**config.mk**
```make
export PLATFORM = asap7
export DESIGN_NAME = instruction_decode
export DESIGN_NICKNAME = d
export VERILOG_FILES = /design/src/rtl/instruction_decode.sv
export SDC_FILE = /design/constraint.sdc
export NUM_CORES = 2
export LEC_CHECK = 0
export BUFFER_PORTS_ARGS = -buffer_cell BUFx2_ASAP7_75t_R
export CORE_UTILIZATION = 55
export CORNER = BC
export DETAILED_ROUTE_END_ITERATION = 6
export PLACE_DENSITY_LB_ADDON = 0.08
export SLEW_MARGIN = 0
export SYNTH_ARGS = -nofsm -noshare
export SYNTH_HDL_FRONTEND = slang
export SYNTH_SLANG_ARGS = --single-unit
```
**constraint.sdc**
```tcl
# times in ps, capacitances in fF
create_clock -name clk -period 370 [get_ports clk]
set_input_delay 0 -clock clk [delete_from_list [all_inputs] [get_ports clk]]
set_output_delay 0 -clock clk [all_outputs]
set_load 0.5 [all_outputs]
```
**src/rtl/instruction_decode.sv**
```systemverilog
// RV32I ID stage: register file, operand/immediate decode, load-use hazard detection.
// Latency: one cycle from IF/ID to the ID/EX register; bubble is combinational.
// Backpressure: MA_stall holds ID/EX; bubble asks IF to hold IF/ID for one cycle.
module instruction_decode #(
  parameter logic [31:0] NOP_INSTR = 32'h00000013,
  parameter int          CNT_W     = 16
) (
  input  logic             clk,
  input  logic             rst,
  input  logic             MA_stall,
  input  logic             br_taken,
  input  logic [31:0]      pc_in,
  input  logic [31:0]      instr_in,
  input  logic             wb_load,
  input  logic [4:0]       wb_rd,
  input  logic [31:0]      wb_data,
  output logic             bubble,
  output logic             id_valid,
  output logic [31:0]      id_pc,
  output logic [31:0]      id_instr,
  output logic [4:0]       id_rs1,
  output logic [4:0]       id_rs2,
  output logic [4:0]       id_rd,
  output logic [31:0]      id_rs1_data,
  output logic [31:0]      id_rs2_data,
  output logic [31:0]      id_imm,
  output logic [CNT_W-1:0] bubble_cnt
);

  localparam logic [6:0] OP_LUI    = 7'b0110111;
  localparam logic [6:0] OP_AUIPC  = 7'b0010111;
  localparam logic [6:0] OP_JAL    = 7'b1101111;
  localparam logic [6:0] OP_JALR   = 7'b1100111;
  localparam logic [6:0] OP_BRANCH = 7'b1100011;
  localparam logic [6:0] OP_LOAD   = 7'b0000011;
  localparam logic [6:0] OP_STORE  = 7'b0100011;
  localparam logic [6:0] OP_IMM    = 7'b0010011;
  localparam logic [6:0] OP_OP     = 7'b0110011;

  logic [31:0] regs [32];

  logic [6:0]  opcode;
  logic        use_rs1;
  logic        use_rs2;
  logic        has_rd;
  logic [4:0]  rs1_idx;
  logic [4:0]  rs2_idx;
  logic [4:0]  rd_idx;
  logic [31:0] imm;
  logic [31:0] rs1_val;
  logic [31:0] rs2_val;
  logic        hazard;

  assign opcode = instr_in[6:0];

  // Decode operand usage and the immediate format from the opcode.
  always_comb begin
    use_rs1 = 1'b0;
    use_rs2 = 1'b0;
    has_rd  = 1'b0;
    imm     = '0;
    case (opcode)
      OP_LUI, OP_AUIPC: begin
        has_rd = 1'b1;
        imm    = {instr_in[31:12], 12'b0};
      end
      OP_JAL: begin
        has_rd = 1'b1;
        imm    = {{11{instr_in[31]}}, instr_in[31], instr_in[19:12],
                  instr_in[20], instr_in[30:21], 1'b0};
      end
      OP_JALR, OP_LOAD, OP_IMM: begin
        use_rs1 = 1'b1;
        has_rd  = 1'b1;
        imm     = {{20{instr_in[31]}}, instr_in[31:20]};
      end
      OP_BRANCH: begin
        use_rs1 = 1'b1;
        use_rs2 = 1'b1;
        imm     = {{19{instr_in[31]}}, instr_in[31], instr_in[7],
                   instr_in[30:25], instr_in[11:8], 1'b0};
      end
      OP_STORE: begin
        use_rs1 = 1'b1;
        use_rs2 = 1'b1;
        imm     = {{20{instr_in[31]}}, instr_in[31:25], instr_in[11:7]};
      end
      OP_OP: begin
        use_rs1 = 1'b1;
        use_rs2 = 1'b1;
        has_rd  = 1'b1;
      end
      default: begin
        use_rs1 = 1'b0;
      end
    endcase
  end

  assign rs1_idx = use_rs1 ? instr_in[19:15] : 5'd0;
  assign rs2_idx = use_rs2 ? instr_in[24:20] : 5'd0;
  assign rd_idx  = has_rd  ? instr_in[11:7]  : 5'd0;

  // Register read with x0 hardwired and a bypass from the write happening this cycle.
  always_comb begin
    rs1_val = '0;
    rs2_val = '0;
    if (rs1_idx != 5'd0) begin
      rs1_val = (wb_load && wb_rd == rs1_idx) ? wb_data : regs[rs1_idx];
    end
    if (rs2_idx != 5'd0) begin
      rs2_val = (wb_load && wb_rd == rs2_idx) ? wb_data : regs[rs2_idx];
    end
  end

  // Unused source indices are already forced to 0, and id_rd is nonzero, so an
  // index match alone implies a real dependency.
  assign hazard = id_valid && (id_instr[6:0] == OP_LOAD) && (id_rd != 5'd0) &&
                  ((rs1_idx == id_rd) || (rs2_idx == id_rd));
  assign bubble = hazard && !br_taken;

  // Architectural register file; WB writes are never held by the memory stall.
  always_ff @(posedge clk) begin
    if (rst) begin
      for (int i = 0; i < 32; i++) begin
        regs[i] <= '0;
      end
    end else if (wb_load && wb_rd != 5'd0) begin
      regs[wb_rd] <= wb_data;
    end
  end

  // ID/EX pipeline register: reset > stall hold > flush > bubble > capture.
  always_ff @(posedge clk) begin
    if (rst || (!MA_stall && (br_taken || bubble))) begin
      id_valid    <= 1'b0;
      id_pc       <= '0;
      id_instr    <= NOP_INSTR;
      id_rs1      <= '0;
      id_rs2      <= '0;
      id_rd       <= '0;
      id_rs1_data <= '0;
      id_rs2_data <= '0;
      id_imm      <= '0;
    end else if (!MA_stall) begin
      id_valid    <= 1'b1;
      id_pc       <= pc_in;
      id_instr    <= instr_in;
      id_rs1      <= rs1_idx;
      id_rs2      <= rs2_idx;
      id_rd       <= rd_idx;
      id_rs1_data <= rs1_val;
      id_rs2_data <= rs2_val;
      id_imm      <= imm;
    end
  end

  // Saturating count of cycles in which a bubble actually reaches ID/EX.
  always_ff @(posedge clk) begin
    if (rst) begin
      bubble_cnt <= '0;
    end else if (bubble && !MA_stall && (bubble_cnt != '1)) begin
      bubble_cnt <= bubble_cnt + 1'b1;
    end
  end

endmodule

```
Yosys cells after proc, flatten, opt, wreduce, memory -nomap -nowiden:

Memories as Yosys holds them, arrays and structs flattened.
Index checks and enable logic that the tools add are counted.

* register bits after elaboration: 192
* latch bits: 0
* RAM bits: 1024
* ROM bits: 0
* bits of input ports: 106
* output and inout port bits: 193
* memories kept: 1

* add/subtract/negate cells: 1
* $mul: 0
* divide/modulo/power cells: 0
* $lt $le $gt $ge: 0
* equal/unequal tests: 15
* shift operators: 0
* muxes and demuxes: 19
* bitwise operators: 0
* reduce and logical (&&, ||, !) cells: 25

Memories
* regs: depth 32, bits a word 32, read ports 2, clocked after memory_dff 0, write ports 32, line 40 `logic [31:0] regs [32];`

Operators with widths (number)
* $mux 32: 5
* $pmux 32 s5: 1
* $reduce_or 32->1: 1
* $eq 7x6->1 const B: 3
* $eq 7x7->1 const B: 3
* $eq 5x5->1: 4
* $mux 5: 4
* $reduce_bool 5->1: 4
* $add 16x1->16 const B: 1
* $ne 16x16->1 const B: 1
* $eq 7x2->1 const B: 2
* $eq 7x5->1 const B: 2
* $logic_and 1x1->1: 10
* $mux 1: 9
* $reduce_or 7->1: 1
* $reduce_or 3->1: 2
* $reduce_or 6->1: 1
* $logic_or 1x1->1: 3
* $logic_not 1->1: 2
* $reduce_or 2->1: 1

Logic depth before layout (Yosys ltp):

* word-level depth: 11
* mapped depth: 12

Worst setup path before layout:

Ideal clock, no wire load.

* kind: register to register
* from: register bubble_cnt[1]
* to: register bubble_cnt[7]
* setup time: 10.1 ps
* data arrival time: 265.0 ps
* data required time: 359.9 ps
* path slack: 94.9 ps
* cell stages (with the launch flop): 10
* buffers on the path: 1
* cell sequence: DFFHQNx1 -> OR5x1 -> OR3x2 -> OR3x1 -> OR3x1 -> OR3x2 -> NAND2x2 -> BUFx6f -> OAI21x1 -> OA211x2

* longest elaborated chain between the ends: 2
* elaborated cells between the ends (all ways): 3

Ends and longest elaborated chain
* from (decl): line 27 `output logic [CNT_W-1:0] bubble_cnt`
* from (signal assigned): line 162 `bubble_cnt <= bubble_cnt + 1'b1;`
* parallel branches: the longest is 2 deep, another holds $add 16x1->16

Several ways; the timed one is not identified.
A chain may end at the register's enable or synchronous reset.

Worst setup path after layout:

* from: register id_rd[3]
* to: register id_rs1_data[23]

* longest elaborated chain between the ends: 7
* elaborated cells between the ends (all ways): 10

Ends and longest elaborated chain
* from (decl): line 23 `output logic [4:0] id_rd,`
* from (signal assigned): line 150 `id_rd <= rd_idx;`
* $eq 5x5->1 / $reduce_bool 5->1 (equally long branches): line 118, 117
* $logic_or 1x1->1 / $logic_and 1x1->1 (equally long branches): line 118, 117
* $logic_and 1x1->1 (*): line 117 `assign hazard = id_valid && (id_instr[6:0] == OP_LOAD) && (id_rd != 5'd0) &&`
* $logic_and 1x1->1 (*): line 119 `assign bubble = hazard && !br_taken;`
* $logic_or 1x1->1 (*): line 134 `if (rst || (!MA_stall && (br_taken || bubble))) begin`
* $logic_and 1x1->1 (*): line 134
* $logic_or 1x1->1 (*): line 134
* to (signal assigned): line 151 `id_rs1_data <= rs1_val;`
* to (decl): line 24 `output logic [31:0] id_rs1_data,`

Mark *: on every way between the ends. The rest lies on a longest branch, timed or not.

==> results.py <==
metrics = {
    "synthesis": {
        "ys_top_cells_by_count": "DFFHQNx1_ASAP7_75t_R (1,184), OA21x2_ASAP7_75t_R (1,105), BUFx2_ASAP7_75t_R (927)",
        "syn_avg_cell_area_sq_um": 0.129,
        "synth.ff_latch_count": 1184,
        "post-synth-top-count-cell": "DFFHQNx1_ASAP7_75t_R",
        "synthDistinctLibCells": 50,
        "syn_nets": 7727,
        "synth_largest_type_area_fraction_pct": 35.2,
        "synth.top_cells.by_area": "DFFHQNx1_ASAP7_75t_R (35%), OA21x2_ASAP7_75t_R (12%), OAI21x1_ASAP7_75t_R (11%)",
        "seq_area_frac_synth_pct": 35.2,
        "synth-main-ff-cell": "DFFHQNx1_ASAP7_75t_R",
        "synth.cell_area_sq_um": 980,
        "synthesis_warnings": 1,
        "netlist_instances": 7621,
        "async_flop_share_pct": 0,
        "yosys.area.top_type": "DFFHQNx1_ASAP7_75t_R",
    },
    "timing": {
        "slew_headroom_pct": -23.0,
        "final_min_period_over_clock_period_pct": 89.4,
        "worst_clock_skew_ps": 9.82,
        "final_max_slew_viol_count": 142,
        "worst_slew_pin_slew_ps": 394,
        "setup_repair_after_global_routing_missed_its_margin": "false",
        "fmax_mhz": 3020,
        "finalHoldViolations": 0,
        "setup_viol": 0,
        "fin_crit_ps": 331,
        "final.setup.tns_ps": 0,
    },
    "cts": {
        "htreeDepth": 3,
        "cts-root-buf": "BUFx8_ASAP7_75t_R",
        "cts_hold_buf": 558,
        "tritoncts.num_buffers": 67,
        "post_cts_resized": 0,
        "post-cts-setup-buffer-count": 0,
        "clock_tree.buffer_depth": 3,
        "clock_latency_ps": 88,
        "tritoncts_num_sinks": 1184,
        "clk_pin_slew_worst_paths_ps": 18,
        "clock_tree_from_tritoncts": "built",
    },
    "power_and_ir_drop": {
        "power.total_mw": 10.1,
        "leakage_nw": 749,
        "power_per_cell_area_nw_per_um2": 9610,
        "max-vdd-ir-drop_mv": 7.73,
    },
    "worst_setup_path": {
        "cp_peak_stage_delay_ps": 55,
        "setup.worst_path.end_class": "register",
        "worstPathRequired_ps": 443,
        "largest_fanout_on_the_critical_path": 12,
        "worst_setup_path_start_kind": "register",
        "cp_data_arrival_time_ps": 404,
        "setup_cp_type": "reg -> reg",
        "worst_path_max_delay_cell": "AND4x2_ASAP7_75t_R",
        "path_cells": "AND5x1, INVx1, AND4x1, OA21x2, AOI22x1, AND4x2, BUFx3, AOI22x1, BUFx2, OAI21x1, BUFx2",
    },
    "placed_design": {
        "port-buffer-count": 298,
        "dpl_wire_length_um": 22900,
        "place_congestion": 0.634,
    },
    "detailed_routing": {
        "route.final.wire_length_um": 37200,
        "routed_via_density": 10.5,
        "drtIter0Drc": 2602,
        "drt-wirelength-per-cell_um": 4.45,
        "drc": 0,
        "firstDrtPassIters": 6,
        "num_vias": 87500,
        "antenna_violating_nets_post_route": 0,
    },
    "finish": {
        "drive_gt1_share_pct": 41.0,
        "p_r_area_growth_vs_syn_pct": 7.21,
        "post-route-util_pct": 59.1,
        "n_antenna_cell": 0,
        "nFillCells": 9232,
        "final_nets": 8036,
    },
    "grt": {
        "grt_residual_overflow": 0,
        "global_route.usage.total_pct": 21.7,
        "grt_max_degree": 115,
        "number_of_global_route_vias_before_repair": 70800,
        "grt_first_pass_wirelength_um": 50400,
    },
    "die": {
        "num_io_pins": 299,
        "fp-row-count": 156,
        "die_w_um": 44.2,
        "floorplan.initialDensity_pct": 55.2,
        "floorplan.die_area_sq_um": 1950,
        "die_height_um": 44.2,
        "coreArea_sq_um": 1780,
    },
    "status": {
        "outcome": "finished with violations",
        "violated_checks": "max-slew violations",
    },
    "hold_path": {
        "min_path_type": "in -> reg",
    },
    "flow_run": {
        "drv.max_cap_violation_count": 0,
    },
}
==> report_power, final <==
group / total, mW / leakage, nW / internal [mW] / switching [mW]
combinational: 1.18 / 526 / 0.487 / 0.688
clock: 3.94 / 27.9 / 2.08 / 1.86
sequential: 4.98 / 195 / 4.92 / 0.0615
==> state kept, by name (all words and copies together) (netlist names) <==
register,flops
bubble_cnt,16
id_imm,32
id_instr,32
id_pc,32
id_rd,5
id_rs1,5
id_rs1_data,32
id_rs2,5
id_rs2_data,32
id_valid,1
regs,992
==> cell families after synthesis <==
family                    Yosys count  synth area share [%]
buffers and inverters            1281                  8.65
xor gates and xnor gates           13                 0.213
and+or+nand+nor                  1237                  11.5
DFF                              1184                  35.2
AOI/OAI and AO/OA                3906                  44.4
==> critical path: cells and delay by family, from the launching register on <==
| kind | cells | cell delay, ps |
|---|---|---|
| AOI/OAI and AO/OA | 4 | 64 |
| and+or+nand+nor | 3 | 120 |
| DFF | 1 | 50 |
| buffers and inverters | 4 | 76 |
==> path summary, 6_finish.rpt <==
path                  startpoint         endpoint  slack, ps  cells after the start
setup / recovery        id_rd[3]  id_rs1_data[23]         39                     11
setup reg to reg        id_rd[3]  id_rs1_data[23]         39                     11
hold / removal       wb_data[24]      regs[8][24]          8                      5
hold reg to reg   bubble_cnt[15]   bubble_cnt[14]         44                      1
==> metrics by stage <==
stage / hold WS (ps) / setup slack [ps] / instances / area (sq um)
after floorplan: 2.10 / 94.9 / 7621 / 980
after global placement: 26.9 / 43.0 / 7693 / 981
after detailed placement: 27.7 / 39.0 / 7693 / 981
after CTS: 0.0661 / 45.0 / 8371 / 1050
after global routing: 4.24 / 31.3 / 8372 / 1050
final: 7.91 / 39.1 / 8372 / 1050
==> area by class of cell <==
cell class	instances	area (sq um)	share of cell area, %
Clock buffer	108	27.6	2.62
Clock inverter	12	1.30	0.124
Inverter	328	14.4	1.37
Multi-Input combinational cell	5156	552	52.5
Sequential cell	1184	345	32.9
Tap cell	391	11.4	1.09
Timing Repair Buffer	1193	99.0	9.42
==> routing by layer <==
metal | vias to the layer above | global-route usage, % | wire length (um)
M1 | 28700 | - | -
M2 | 47500 | 48.2 | 11400
M3 | 9928 | 41.6 | 16700
M4 | 1261 | 11.5 | 7470
M5 | 97 | 5.33 | 1490
M6 | 12 | 0.295 | 118
M7 | - | 0.246 | 48
==> layout by cell type (no fill, tap or decap), types with 15 or more instances in the layout <==
master,instances
AO222x2_ASAP7_75t_R,23
AO22x1_ASAP7_75t_R,91
BUFx3_ASAP7_75t_R,223
AOI22x1_ASAP7_75t_R,28
AOI221x1_ASAP7_75t_R,22
OA21x2_ASAP7_75t_R,1105
OA22x2_ASAP7_75t_R,68
INVx1_ASAP7_75t_R,325
OR4x1_ASAP7_75t_R,22
OA222x2_ASAP7_75t_R,17
NAND2x1_ASAP7_75t_R,37
AO32x1_ASAP7_75t_R,264
AOI21x1_ASAP7_75t_R,31
AO21x1_ASAP7_75t_R,856
DFFHQNx1_ASAP7_75t_R,1184
AND2x2_ASAP7_75t_R,413
BUFx16f_ASAP7_75t_R,65
OR3x1_ASAP7_75t_R,227
OAI21x1_ASAP7_75t_R,922
NOR2x1_ASAP7_75t_R,33
AND4x1_ASAP7_75t_R,201
OR3x2_ASAP7_75t_R,16
BUFx6f_ASAP7_75t_R,115
AO21x2_ASAP7_75t_R,15
BUFx2_ASAP7_75t_R,863
OA211x2_ASAP7_75t_R,144
OR2x2_ASAP7_75t_R,71
AO221x1_ASAP7_75t_R,244
AOI211x1_ASAP7_75t_R,42
AND3x1_ASAP7_75t_R,163
Power figures use the tool's default switching activity.
